[src/rtl/spi_pkg.sv]
// rtl/spi_pkg.sv - shared SPI frame constants and controller state encoding
package spi_pkg;

   typedef enum logic [2:0] {
      IDLE  = 3'd0,
      SETUP = 3'd1,
      SHIFT = 3'd2,
      HOLD  = 3'd3,
      GAP   = 3'd4
   } spi_state_e;

   localparam int FRAME_BITS = 32;
   localparam int DATA_BITS  = 16;

   // Command bytes understood by spi_slave_inf
   localparam logic [7:0] WRITE_CMD = 8'h01;
   localparam logic [7:0] READ_CMD  = 8'h02;

endpackage

[src/rtl/spi_master_ctrl_if.sv]
// rtl/spi_master_ctrl_if.sv - host request/response port of the SPI master controller
interface spi_master_ctrl_if;
   import spi_pkg::*;

   logic                 req_valid_i;
   logic                 req_ready_o;
   logic                 req_write_i;
   logic [7:0]           req_addr_i;
   logic [DATA_BITS-1:0] req_wdata_i;
   logic                 rsp_valid_o;
   logic [DATA_BITS-1:0] rsp_rdata_o;
   logic                 busy_o;

   modport slave (
      input  req_valid_i, req_write_i, req_addr_i, req_wdata_i,
      output req_ready_o, rsp_valid_o, rsp_rdata_o, busy_o
   );

   modport master (
      output req_valid_i, req_write_i, req_addr_i, req_wdata_i,
      input  req_ready_o, rsp_valid_o, rsp_rdata_o, busy_o
   );

endinterface

[src/rtl/spi_sclk_gen.sv]
// rtl/spi_sclk_gen.sv - sclk half-period divider; high phase first, cleared while disabled
module spi_sclk_gen #(
   parameter int CLK_DIV = 2
) (
   input  logic clk,
   input  logic rst_n,
   input  logic en,
   output logic sclk_o,
   output logic sclk_rise_o,
   output logic sclk_fall_o,
   output logic half_end_o
);

   localparam int              HW      = $clog2(CLK_DIV + 1);
   localparam logic [HW-1:0]   HC_LAST = HW'(CLK_DIV - 1);

   logic [HW-1:0] hc_q, hc_d;
   logic          ph_q, ph_d;
   logic          hc_last;

   always_comb begin
      hc_last = (hc_q == HC_LAST);
      hc_d    = hc_q;
      ph_d    = ph_q;
      if (!en) begin
         hc_d = '0;
         ph_d = 1'b0;
      end else if (hc_last) begin
         hc_d = '0;
         ph_d = ~ph_q;
      end else begin
         hc_d = hc_q + 1'b1;
      end
   end

   always_ff @(posedge clk or negedge rst_n) begin
      if (!rst_n) begin
         hc_q <= '0;
         ph_q <= 1'b0;
      end else begin
         hc_q <= hc_d;
         ph_q <= ph_d;
      end
   end

   // rise: first cycle of a high phase; fall: last high cycle, sclk drops at its end
   assign sclk_o      = en & ~ph_q;
   assign sclk_rise_o = en & ~ph_q & (hc_q == '0);
   assign sclk_fall_o = en & ~ph_q & hc_last;
   assign half_end_o  = en & hc_last;

endmodule

[src/rtl/spi_master_ctrl.sv]
// rtl/spi_master_ctrl.sv - one cmd/addr/data SPI frame per accepted host request
module spi_master_ctrl
   import spi_pkg::*;
#(
   parameter logic [7:0] cWriteCmd = WRITE_CMD,
   parameter logic [7:0] cReadCmd  = READ_CMD,
   parameter int         CLK_DIV   = 2,
   parameter int         CS_SETUP  = 2,
   parameter int         CS_HOLD   = 2,
   parameter int         CS_GAP    = 4
) (
   input  logic               spi_refclk_i,
   input  logic               spi_resetn_i,
   spi_master_ctrl_if.slave   host,
   output logic               spi_csb_o,
   output logic               spi_clk_o,
   output logic               spi_sdo_o,
   input  logic               spi_sdi_i
);

   localparam int CMAX0 = (CS_SETUP > CS_HOLD) ? CS_SETUP : CS_HOLD;
   localparam int CMAX  = (CMAX0 > CS_GAP) ? CMAX0 : CS_GAP;
   localparam int CW    = $clog2(CMAX + 1);

   localparam logic [CW-1:0] SETUP_LAST = CW'(CS_SETUP - 1);
   localparam logic [CW-1:0] HOLD_LAST  = CW'(CS_HOLD - 1);
   localparam logic [CW-1:0] GAP_LAST   = CW'(CS_GAP - 1);

   localparam logic [2:0] S_IDLE  = 3'(IDLE);
   localparam logic [2:0] S_SETUP = 3'(SETUP);
   localparam logic [2:0] S_SHIFT = 3'(SHIFT);
   localparam logic [2:0] S_HOLD  = 3'(HOLD);
   localparam logic [2:0] S_GAP   = 3'(GAP);

   logic [2:0]            state_q, state_d;
   logic [CW-1:0]         cnt_q, cnt_d;
   logic [5:0]            edge_cnt_q, edge_cnt_d;
   logic [FRAME_BITS-1:0] tx_q, tx_d;
   logic [DATA_BITS-1:0]  rx_q, rx_d;
   logic                  wr_q, wr_d;
   logic                  ready_q, ready_d;
   logic                  rsp_valid_q, rsp_valid_d;
   logic [DATA_BITS-1:0]  rsp_rdata_q, rsp_rdata_d;

   logic sclk, sclk_rise, sclk_fall, half_end, accept;

   spi_sclk_gen #(.CLK_DIV(CLK_DIV)) u_sclk_gen (
      .clk         (spi_refclk_i),
      .rst_n       (spi_resetn_i),
      .en          (state_q == S_SHIFT),
      .sclk_o      (sclk),
      .sclk_rise_o (sclk_rise),
      .sclk_fall_o (sclk_fall),
      .half_end_o  (half_end)
   );

   assign accept = host.req_valid_i & ready_q;

   always_comb begin
      state_d     = state_q;
      cnt_d       = cnt_q;
      edge_cnt_d  = edge_cnt_q;
      tx_d        = tx_q;
      rx_d        = rx_q;
      wr_d        = wr_q;
      rsp_valid_d = 1'b0;
      rsp_rdata_d = rsp_rdata_q;
      case (state_q)
         S_IDLE: begin
            if (accept) begin
               state_d = S_SETUP;
               cnt_d   = '0;
               wr_d    = host.req_write_i;
               tx_d    = {(host.req_write_i ? cWriteCmd : cReadCmd),
                          host.req_addr_i, host.req_wdata_i};
            end
         end
         S_SETUP: begin
            if (cnt_q == SETUP_LAST) begin
               state_d = S_SHIFT;
               cnt_d   = '0;
            end else begin
               cnt_d = cnt_q + 1'b1;
            end
         end
         S_SHIFT: begin
            // Upper half of the edge count covers the 16 data bits
            if (sclk_rise && edge_cnt_q[5])
               rx_d = {rx_q[DATA_BITS-2:0], spi_sdi_i};
            if (sclk_fall)
               tx_d = {tx_q[FRAME_BITS-2:0], 1'b0};
            if (half_end) begin
               edge_cnt_d = edge_cnt_q + 1'b1;
               if (edge_cnt_q == 6'd63)
                  state_d = S_HOLD;
            end
         end
         S_HOLD: begin
            if (cnt_q == HOLD_LAST) begin
               state_d     = S_GAP;
               cnt_d       = '0;
               rsp_valid_d = 1'b1;
               rsp_rdata_d = wr_q ? '0 : rx_q;
            end else begin
               cnt_d = cnt_q + 1'b1;
            end
         end
         S_GAP: begin
            if (cnt_q == GAP_LAST) begin
               state_d = S_IDLE;
               cnt_d   = '0;
            end else begin
               cnt_d = cnt_q + 1'b1;
            end
         end
         default: state_d = S_IDLE;
      endcase
      ready_d = (state_d == S_IDLE);
   end

   always_ff @(posedge spi_refclk_i or negedge spi_resetn_i) begin
      if (!spi_resetn_i) begin
         state_q     <= S_IDLE;
         cnt_q       <= '0;
         edge_cnt_q  <= '0;
         tx_q        <= '0;
         rx_q        <= '0;
         wr_q        <= 1'b0;
         ready_q     <= 1'b0;
         rsp_valid_q <= 1'b0;
         rsp_rdata_q <= '0;
      end else begin
         state_q     <= state_d;
         cnt_q       <= cnt_d;
         edge_cnt_q  <= edge_cnt_d;
         tx_q        <= tx_d;
         rx_q        <= rx_d;
         wr_q        <= wr_d;
         ready_q     <= ready_d;
         rsp_valid_q <= rsp_valid_d;
         rsp_rdata_q <= rsp_rdata_d;
      end
   end

   // Pins decode straight from state so an async reset idles them immediately
   assign spi_csb_o = !((state_q == S_SETUP) || (state_q == S_SHIFT) || (state_q == S_HOLD));
   assign spi_clk_o = sclk;
   assign spi_sdo_o = tx_q[FRAME_BITS-1] & ((state_q == S_SETUP) || (state_q == S_SHIFT));

   assign host.req_ready_o = ready_q;
   assign host.rsp_valid_o = rsp_valid_q;
   assign host.rsp_rdata_o = rsp_rdata_q;
   assign host.busy_o      = (state_q != S_IDLE);

endmodule

[src/flat_wrapper.sv]
// flat-port wrapper written by rule: the top's interface ports become plain ports
module spi_master_ctrl_flat import spi_pkg::*;
#(
   parameter logic [7:0] cWriteCmd = WRITE_CMD,
   parameter logic [7:0] cReadCmd  = READ_CMD,
   parameter int         CLK_DIV   = 2,
   parameter int         CS_SETUP  = 2,
   parameter int         CS_HOLD   = 2,
   parameter int         CS_GAP    = 4
)
  (spi_refclk_i, spi_resetn_i, spi_csb_o, spi_clk_o, spi_sdo_o, spi_sdi_i, host_req_valid_i, host_req_write_i, host_req_addr_i, host_req_wdata_i, host_req_ready_o, host_rsp_valid_o, host_rsp_rdata_o, host_busy_o);
  spi_master_ctrl_if host_i ();
  input  logic spi_refclk_i;
  input  logic spi_resetn_i;
  output logic spi_csb_o;
  output logic spi_clk_o;
  output logic spi_sdo_o;
  input  logic spi_sdi_i;
  input wire logic [$bits(host_i.req_valid_i)-1:0] host_req_valid_i;
  input wire logic [$bits(host_i.req_write_i)-1:0] host_req_write_i;
  input wire logic [$bits(host_i.req_addr_i)-1:0] host_req_addr_i;
  input wire logic [$bits(host_i.req_wdata_i)-1:0] host_req_wdata_i;
  output wire logic [$bits(host_i.req_ready_o)-1:0] host_req_ready_o;
  output wire logic [$bits(host_i.rsp_valid_o)-1:0] host_rsp_valid_o;
  output wire logic [$bits(host_i.rsp_rdata_o)-1:0] host_rsp_rdata_o;
  output wire logic [$bits(host_i.busy_o)-1:0] host_busy_o;
  assign host_i.req_valid_i = host_req_valid_i;
  assign host_i.req_write_i = host_req_write_i;
  assign host_i.req_addr_i = host_req_addr_i;
  assign host_i.req_wdata_i = host_req_wdata_i;
  assign host_req_ready_o = host_i.req_ready_o;
  assign host_rsp_valid_o = host_i.rsp_valid_o;
  assign host_rsp_rdata_o = host_i.rsp_rdata_o;
  assign host_busy_o = host_i.busy_o;
  spi_master_ctrl #(.cWriteCmd(cWriteCmd), .cReadCmd(cReadCmd), .CLK_DIV(CLK_DIV), .CS_SETUP(CS_SETUP), .CS_HOLD(CS_HOLD), .CS_GAP(CS_GAP)) u_core (.spi_refclk_i(spi_refclk_i), .spi_resetn_i(spi_resetn_i), .host(host_i), .spi_csb_o(spi_csb_o), .spi_clk_o(spi_clk_o), .spi_sdo_o(spi_sdo_o), .spi_sdi_i(spi_sdi_i));
endmodule
[config.mk]
export PLATFORM = asap7
export DESIGN_NAME = spi_master_ctrl_flat
export DESIGN_NICKNAME = d
export VERILOG_FILES = /design/src/rtl/spi_pkg.sv /design/src/rtl/spi_master_ctrl_if.sv /design/src/rtl/spi_sclk_gen.sv /design/src/rtl/spi_master_ctrl.sv /design/src/flat_wrapper.sv
export SDC_FILE = /design/constraint.sdc
export NUM_CORES = 1
export LEC_CHECK = 0
export BUFFER_PORTS_ARGS = -buffer_cell BUFx3_ASAP7_75t_R
export CORE_UTILIZATION = 40
export CORNER = TC
export CTS_CLUSTER_SIZE = 28
export DETAILED_ROUTE_END_ITERATION = 10
export PLACE_DENSITY = 0.61
export SYNTH_ARGS = -nofsm -noshare
export SYNTH_HDL_FRONTEND = slang
export SYNTH_SLANG_ARGS = --single-unit
[constraint.sdc]
# times in ps, capacitances in fF
create_clock -name spi_refclk_i -period 480 [get_ports spi_refclk_i]
set_clock_uncertainty 20 [all_clocks]
set_input_delay 48 -clock spi_refclk_i [delete_from_list [all_inputs] [get_ports spi_refclk_i]]
set_output_delay 48 -clock spi_refclk_i [all_outputs]
set_load 5 [all_outputs]
==> flow_summary.yaml, run 1 <==
sta:
  min_period_ps: 415.7
  worstMarginPinSlew_ps: 174.1
  relSlewSlack_pct: 45.59
  hold_viol_final: 0
  finalCritPeriodShare_pct: 86.61
  slew_viol_final: 0
  setup_viol: 0
  setup_tns_ps: 0
  grt_setup_unrepaired: "false"
  setup_ws_ps: 64.30
  fmaxAchievable_ghz: 2.406
logic_synthesis:
  synth_top_area_cell: "DFFASRHQNx1"
  synth-seq-cells: 82
  synth-main-ff-cell: "DFFASRHQNx1"
  synth_cells: 443
  netlist_area_um2: 63.26
  yosys_warnings: 1
  yosysSeqAreaShare_pct: 49.14
  synth_top_area_share_pct: 49.14
  synth_area_leaders: "DFFASRHQNx1, AO21x1, AND4x1, INVx1, OA211x2"
  yosysUniqueCellTypes: 31
  synthArstFlopShare_pct: 100.0
  avgSynthCellArea_um2: 0.1428
floorplanning:
  die_x_um: 14.58
  rows: 46
  die_h_um: 14.58
  start_util_pct: 40.66
  ioPinCount: 51
  die-area_um2: 212.5
  core_area_um2: 155.6
cts:
  cts_buffers: 9
  cts_setup_buffers: 0
  cts_resized: 0
  cts_tree: "built"
  clk_path_buf_depth: 2
  ctsHoldBuffers: 20
  cts-root-buf: "BUFx4"
  clk_pin_slew_ps: 24
  clock-sinks: 82
  htree_levels: 3
  clock_latency_ps: 64
power_and_ir_drop:
  pwr-share-clk_pct: 51.2
  total_power_mw: 0.2698
  switching_share_pct: 28.76
  p_leak_nw: 63.16
  p_seq_share_pct: 41.6
  switchingPower_mw: 0.07760
  vdd.ir_drop.worst_v: 0.001066
  p_int_mw: 0.1921
  cellPowerDensity_mw_per_mm2: 3596
  combPwrFrac_pct: 7.1
critical_path:
  reg2reg_slack_ps: 69
  critPathCaptureType: "output pin"
  cp_data_required_time_ps: 412
  r2r_cells: 4
  reg2reg_from: "u_core.state_q[0]"
  path_class: "flop to output pin"
  worstSetupStartpointType: "flop"
  crit_arrival_ps: 348
  crit_path_max_fanout: 36
  reg2reg_to: "u_core.tx_q[22]"
placement:
  globalplace.congestion: 0.5168
  hpwl_um: 800.1
  io_buffer_count: 50
  dp_slack_ps: 75.02
route:
  drc: 0
  wl_per_cell_um: 1.865
  drt-m2-wl_um: 518
  drtPass1Iterations: 4
  first_iter_violations: 158
  m3_wirelength_um: 590
  m4_length_um: 108
  routed_via_density: 6.763
  wirelength_mm: 1.266
  vias: 4592
  ant_nets: 0
global_route:
  grt_pass1_vias: 4265
  grt_max_degree: 48
  overflow: 0
  globalRouteTotalUtil_pct: 7.508
  grt_pass1_wl_mm: 2.046
final_layout:
  most-common-layout-cells: "DFFASRHQNx1, TIEHIx1, INVx1"
  final_util_pct: 48.22
  drive_gt1_share_pct: 31.86
  n_antenna_cell: 0
  fin_nets: 611
  syn2layout_area_growth_pct: 18.60
job:
  maxCapViolCount: 0
outcome:
  outcome: "completed"
worst_hold_path:
  min_path_type: "primary input to flop"
  min_to: "u_core.wr_q"
  holdPathStages: 3
  worstHoldStart: "host_req_write_i"
how the worst max path moves through the flow:
| stage | from | cells after the start | to | slack [ps] |
|---|---|---|---|---|
| after floorplan | u_core.state_q[2] | 6 | spi_clk_o | 192 |
| after global placement | u_core.state_q[0] | 4 | u_core.tx_q[11] | 83 |
| after detailed placement | u_core.state_q[0] | 4 | u_core.tx_q[14] | 75 |
| after CTS | u_core.state_q[0] | 5 | spi_clk_o | 68 |
| after global routing | u_core.state_q[0] | 4 | u_core.tx_q[12] | 50 |
| final | u_core.state_q[0] | 5 | spi_clk_o | 64 |
cells by family after synthesis:
kind of cell | Yosys count | synth area share [%]
AOI/OAI and AO/OA | 156 | 25.37
buffers and inverters | 118 | 11.15
DFF | 82 | 49.14
and+or+nand+nor | 79 | 12.49
xor gates and xnor gates | 7 | 1.775
other | 1 | 0.06914
area by class of cell:
cell class | instances | area [µm²]
Tie cell | 82 | 3.587
Clock buffer | 16 | 1.925
Multi-Input combinational cell | 242 | 25.08
Tap cell | 92 | 2.683
Fill cell | 805 | 80.57
Inverter | 79 | 3.485
Sequential cell | 82 | 31.08
Timing Repair Buffer | 86 | 7.188
metrics by stage:
step                      cell area, µm²  hold WS (ps)  cells
after floorplan                    66.81         6.837    524
after global placement             71.14         50.22    636
after detailed placement           71.14         50.09    636
after CTS                          74.52        0.2239    672
after global routing               75.03       0.03347    679
final                              75.03         4.108    679
layer usage:
| layer | share of wire (%) | global-route usage, % |
|---|---|---|
| M2 | 41 | 17.90 |
| M5 | 3.9 | 2.825 |
| M6 | 0 | 0 |
| M3 | 47 | 14.21 |
| M4 | 8.5 | 2.000 |
| M7 | 0 | 0 |
power by group through the flow:
| stage | clock [mW] | combinational (mW) | sequential [mW] |
|---|---|---|---|
| after CTS | 0.141 | 0.0183 | 0.112 |
| after global routing | 0.147 | 0.0208 | 0.112 |
| after detailed placement | 0 | 0.0154 | 0.116 |
| after global placement | 0 | 0.0154 | 0.116 |
| after floorplan | 0 | 0.00635 | 0.115 |
| final | 0.138 | 0.0193 | 0.112 |
synth_stat cells (4+ instances only):
| cell type | instances |
|---|---|
| DFFASRHQNx1 | 82 |
| INVx1 | 78 |
| AO21x1 | 74 |
| AND4x1 | 44 |
| OA211x2 | 28 |
| BUFx2 | 23 |
| AO21x2 | 20 |
| OA21x2 | 17 |
| BUFx6f | 8 |
| AND2x2 | 7 |
| AOI211x1 | 7 |
| BUFx3 | 7 |
| OR3x1 | 7 |
| AND3x1 | 6 |
| OAI21x1 | 5 |
| NAND2x1 | 4 |
| XOR2x2 | 4 |
registers in the layout, summed over array words and instances, names as in the netlist:
register / cells
u_core.cnt_q: 3
u_core.u_sclk_gen.ph_q: 1
u_core.host.rsp_valid_o: 1
u_core.tx_q: 32
u_core.wr_q: 1
u_core.host.req_ready_o: 1
u_core.edge_cnt_q: 6
u_core.state_q: 3
u_core.host.rsp_rdata_o: 16
u_core.u_sclk_gen.hc_q: 2
u_core.rx_q: 16
critical path, cell delays in order, from the launching register on:
cell and delay [ps]:
DFFASRHQNx1 101, INVx1 31, OR3x1 44, BUFx3 53, NOR2x1 22, BUFx3 28
Note: power is estimated with default switching activity, not from simulation.
==> run 2, diff against run 1 <==
GPL_TIMING_DRIVEN = 0   (was default)
==> flow_summary.yaml, run 2 (synthesis results as in run 1) <==
route:
  drt-m2-wl_um: 531
  ant_nets: 0
  m4_length_um: 93
  wl_per_cell_um: 1.820
  vias: 4644
  routed_via_density: 6.569
  drtPass1Iterations: 4
  first_iter_violations: 109
  wirelength_mm: 1.287
  drc: 0
  m3_wirelength_um: 604
worst_hold_path:
  min_path_type: "primary input to async pin"
sta:
  fmaxAchievable_ghz: 2.590
  relSlewSlack_pct: 16.76
  grt_setup_unrepaired: "false"
  setup_ws_ps: 93.88
  hold_ws_ps: 4.058
  setup_tns_ps: 0
  finalCritPeriodShare_pct: 80.44
  setup_viol: 0
  hold_viol_final: 0
  min_period_ps: 386.1
  slew_viol_final: 0
  worstMarginPinSlew_ps: 266.4
power_and_ir_drop:
  pwr-share-clk_pct: 48.4
  total_power_mw: 0.2547
  cellPowerDensity_mw_per_mm2: 3291
  switchingPower_mw: 0.08202
  vdd.ir_drop.worst_v: 0.001274
  combPwrFrac_pct: 7.8
  p_leak_nw: 68.72
  p_seq_share_pct: 43.8
  p_int_mw: 0.1726
  switching_share_pct: 32.21
floorplanning:
  start_util_pct: 40.66
  die_h_um: 14.58
  die-area_um2: 212.5
  core_area_um2: 155.6
  ioPinCount: 51
  die_x_um: 14.58
  rows: 46
final_layout:
  drive_gt1_share_pct: 34.96
  fin_nets: 640
  multiInputGateArea_um2: 25.08
  register_area_um2: 31.08
  postLayoutCellArea_um2: 77.39
  regMostFlops: "u_core.tx_q"
  most-common-layout-cells: "DFFASRHQNx1, TIEHIx1, INVx1"
  largest_reg_flops: 32
  nFillCells: 893
  n_antenna_cell: 0
  syn2layout_area_growth_pct: 22.33
cts:
  clock_latency_ps: 64
  cts-root-buf: "BUFx4"
  cts_resized: 0
  clk_pin_slew_ps: 26
  cts_buffers: 9
  clk_path_buf_depth: 2
  clock-sinks: 82
  htree_levels: 3
  cts_tree: "built"
global_route:
  grt_max_degree: 83
  overflow: 0
  grt_pass1_wl_mm: 2.116
  grt_pass1_vias: 4380
  globalRouteTotalUtil_pct: 7.774
critical_path:
  worstSetupStartpointType: "flop"
  critPathCaptureType: "output pin"
  path_class: "flop to output pin"
  crit_arrival_ps: 318
  cp_data_required_time_ps: 412
  r2r_cells: 6
  crit_path_max_fanout: 10
job:
  maxCapViolCount: 0
placement:
  hpwl_um: 891.7
  place_area_um2: 73.86
  dp_slack_ps: 166.9
  io_buffer_count: 50
  globalplace.congestion: 0.5593
outcome:
  outcome: "completed"
## run 2: cell types whose count changed in the layout (fill, tap and decap cells not counted)
cell / previous run / this run
BUFx3: 58 / 57
BUFx10: 3 / 0
BUFx2: 30 / 50
INVx5: 0 / 2
BUFx4f: 0 / 1
INVx4: 0 / 1
BUFx8: 1 / 2
BUFx6f: 1 / 8
## run 2: power by group through the flow
stage | clock (mW) | combinational, mW | sequential, mW
final | 0.123 | 0.0198 | 0.112
after detailed placement | 0 | 0.0161 | 0.115
after global routing | 0.132 | 0.0213 | 0.111
after floorplan | 0 | 0.00635 | 0.115
after global placement | 0 | 0.0161 | 0.115
after CTS | 0.127 | 0.0193 | 0.112
## run 2: routing by layer
layer	vias up	GRT usage, %	part of all wire, %
M5	0	3.293	4.4
M1	1775	-	-
M7	-	0	0
M2	2588	18.61	41
M6	0	0	0
M3	230	14.80	47
M4	51	1.533	7.2
## run 2: stage by stage
step           instances  util, %
4_1_cts              704    49.60
6_report             707    49.74
5_1_grt              707    49.74
3_5_place_dp         666    47.47
2_1_floorplan        524        -
3_3_place_gp         666    47.47
## run 2: area by class of cell
class	count	area share [%]
Timing Repair Buffer	76	8.101
Multi-Input combinational cell	242	32.40
Tap cell	92	3.466
Buffer	39	4.616
Clock inverter	3	0.3768
Tie cell	82	4.635
Inverter	79	4.503
Sequential cell	82	40.17
Clock buffer	12	1.733
## run 2: final timing paths
kind | start | end | slack (ps)
max | u_core.state_q[2] | spi_clk_o | 94
min | spi_resetn_i | u_core.host.rsp_rdata_o[11] | 4
max reg2reg | u_core.cnt_q[0] | u_core.host.rsp_rdata_o[8] | 176
min reg2reg | u_core.host.rsp_rdata_o[13] | u_core.host.rsp_rdata_o[13] | 49
max in group asynchronous | spi_resetn_i | u_core.tx_q[27] | 375
min in group spi_refclk_i | host_req_valid_i | u_core.state_q[0] | 5
## run 2: repair_timing
| action | CTS | global route |
|---|---|---|
| hold buffers | 23 | 3 |
| setup buffers | 0 | 0 |
| endpoints found under the hold margin | 24 | 3 |
## run 2: worst max-delay path: stages, from the launching register on
cell,delay [ps]
DFFASRHQNx1,62
BUFx6f,25
INVx1,16
OR3x1,37
BUFx6f,24
BUFx2,39
NOR2x1,18
BUFx3,26
==> run 3, diff against run 2 <==
PLACE_DENSITY = 0.63   (was 0.61)
clock period = 320 ps   (was 480 ps; I/O delays follow)
==> flow_summary.yaml, run 3 (synthesis results as in run 1) <==
critical_path:
  path_class: "flop to output pin"
  reg2reg_slack_ps: 8
  reg2reg_to: "u_core.tx_q[20]"
  worstSetupStartpoint: "u_core.state_q[0]"
  crit_arrival_ps: 260
  reg2reg_from: "u_core.state_q[0]"
  critPathCaptureType: "output pin"
  crit_path_max_fanout: 5
  worstSetupStartpointType: "flop"
  crit_family: "buffers and inverters"
  slowest_delay_ps: 65
  worst-path-buf-inv: 3
  r2r_cells: 8
  crit_chain: "BUFx6f > BUFx12f > XOR2x2 > AND3x1 > BUFx3"
  cp_data_required_time_ps: 268
  critPathSlowestCell: "DFFASRHQNx1"
final_layout:
  most-common-layout-cells: "DFFASRHQNx1, TIEHIx1, INVx1"
  n_antenna_cell: 0
  largest_reg_flops: 32
  drive_gt1_share_pct: 38.49
  postLayoutCellArea_um2: 80.38
  regMostFlops: "u_core.tx_q"
  syn2layout_area_growth_pct: 27.06
  final_util_pct: 51.66
  fin_nets: 672
placement:
  globalplace.congestion: 0.5585
  place_area_um2: 73.86
  hpwl_um: 924.2
  dp_slack_ps: 19.21
  io_buffer_count: 50
floorplanning:
  die_x_um: 14.58
  ioPinCount: 51
  rows: 46
  die-area_um2: 212.5
  core_area_um2: 155.6
  start_util_pct: 40.66
  die_h_um: 14.58
sta:
  finalCritPeriodShare_pct: 97.62
  worstMarginPinSlew_ps: 294.1
  min_period_ps: 312.4
  fmaxAchievable_ghz: 3.201
  setup_viol: 0
  setup_ws_ps: 7.609
  hold_ws_ps: -8.392
  hold_viol_final: 6
  relSlewSlack_pct: 8.098
  setup_tns_ps: 0
  slew_viol_final: 0
route:
  drc: 0
  wirelength_mm: 1.347
  wl_per_cell_um: 1.823
  drtPass1Iterations: 4
  first_iter_violations: 137
  routed_via_density: 6.498
  ant_nets: 0
  vias: 4802
cts:
  clk_pin_slew_ps: 26
  clock_latency_ps: 65
  cts-root-buf: "BUFx4"
  clk_path_buf_depth: 2
  cts_buffers: 9
  clock-sinks: 82
  htree_levels: 3
  cts_tree: "built"
power_and_ir_drop:
  cellPowerDensity_mw_per_mm2: 5112
  p_leak_nw: 73.23
  vdd.ir_drop.worst_v: 0.001794
job:
  maxCapViolCount: 0
outcome:
  violations: "hold timing"
  outcome: "finished with violations"
worst_hold_path:
  min_path_type: "primary input to async pin"
global_route:
  globalRouteTotalUtil_pct: 7.893
  grt_pass1_wl_mm: 2.169
  grt_pass1_vias: 4630
  grt_max_degree: 83
  overflow: 0
-- run 3: changes by cell type in the layout (fill, tap and decap cells not counted) --
cell     before  now
BUFx10        0    3
BUFx12f       0    1
BUFx2        50   72
BUFx3        57   64
BUFx6f        8    9
BUFx8         2    1
INVx1        78   76
INVx2         0    2
INVx3         1    2
INVx4         1    0
INVx5         2    0
INVx6         0    1
-- run 3: power breakdown --
part / leakage (nW) / internal, mW / switching [mW] / total [mW]
sequential: 11.8 / 0.167 / 0.000111 / 0.167
clock: 2.46 / 0.104 / 0.105 / 0.208
combinational: 59.0 / 0.0160 / 0.0191 / 0.0351
total: 73.2 / 0.287 / 0.124 / 0.411
-- run 3: area by class of cell --
class / instances / area (µm²)
multi-input combinational: 242 / 25.08
tie: 82 / 3.587
fill: 810 / 75.22
timing repair buffer: 110 / 8.908
buffer: 37 / 3.630
tap: 92 / 2.683
clock inverter: 2 / 0.1895
sequential: 82 / 31.08
clock buffer: 13 / 1.706
inverter: 79 / 3.514
-- run 3: how the worst max path moves through the flow --
stage / end / slack [ps] / cells after the start
2_1_floorplan: u_core.host.rsp_rdata_o[10] / 43 / 6
3_3_place_gp: spi_clk_o / 20 / 7
3_5_place_dp: spi_clk_o / 19 / 7
4_1_cts: spi_sdo_o / 0.7 / 4
5_1_grt: u_core.tx_q[10] / -0.9 / 8
6_report: spi_sdo_o / 8 / 5
-- run 3: metrics by stage --
| step | std cells | hold slack (ps) | total power [mW] |
|---|---|---|---|
| 4_1_cts | 719 | 0.05042 | 0.4107 |
| 5_1_grt | 739 | 0.01255 | 0.4258 |
| 2_1_floorplan | 524 | -9.163 | 0.1825 |
| 3_3_place_gp | 666 | 44.17 | 0.1971 |
| 6_report | 739 | -8.392 | 0.4109 |
| 3_5_place_dp | 666 | 43.63 | 0.1970 |
-- run 3: repair_timing --
action | CTS | global route
endpoints found under the hold margin | 42 | 16
pin swaps | 1 | 2
setup endpoints to repair | 2 | 2
hold buffers | 37 | 16
setup buffers | 3 | 4
resized for setup | 4 | 3
-- run 3: layer usage --
| layer | routed length (µm) | vias to the layer above | GRT usage, % | share of wire [%] |
|---|---|---|---|---|
| M5 | 39 | 0 | 2.221 | 2.9 |
| M7 | 0 | - | 0 | 0 |
| M3 | 667 | 242 | 16.07 | 50 |
| M4 | 92 | 49 | 2.225 | 6.8 |
| M2 | 548 | 2672 | 18.04 | 41 |
| M6 | 0 | 0 | 0 | 0 |
| M1 | - | 1839 | - | - |
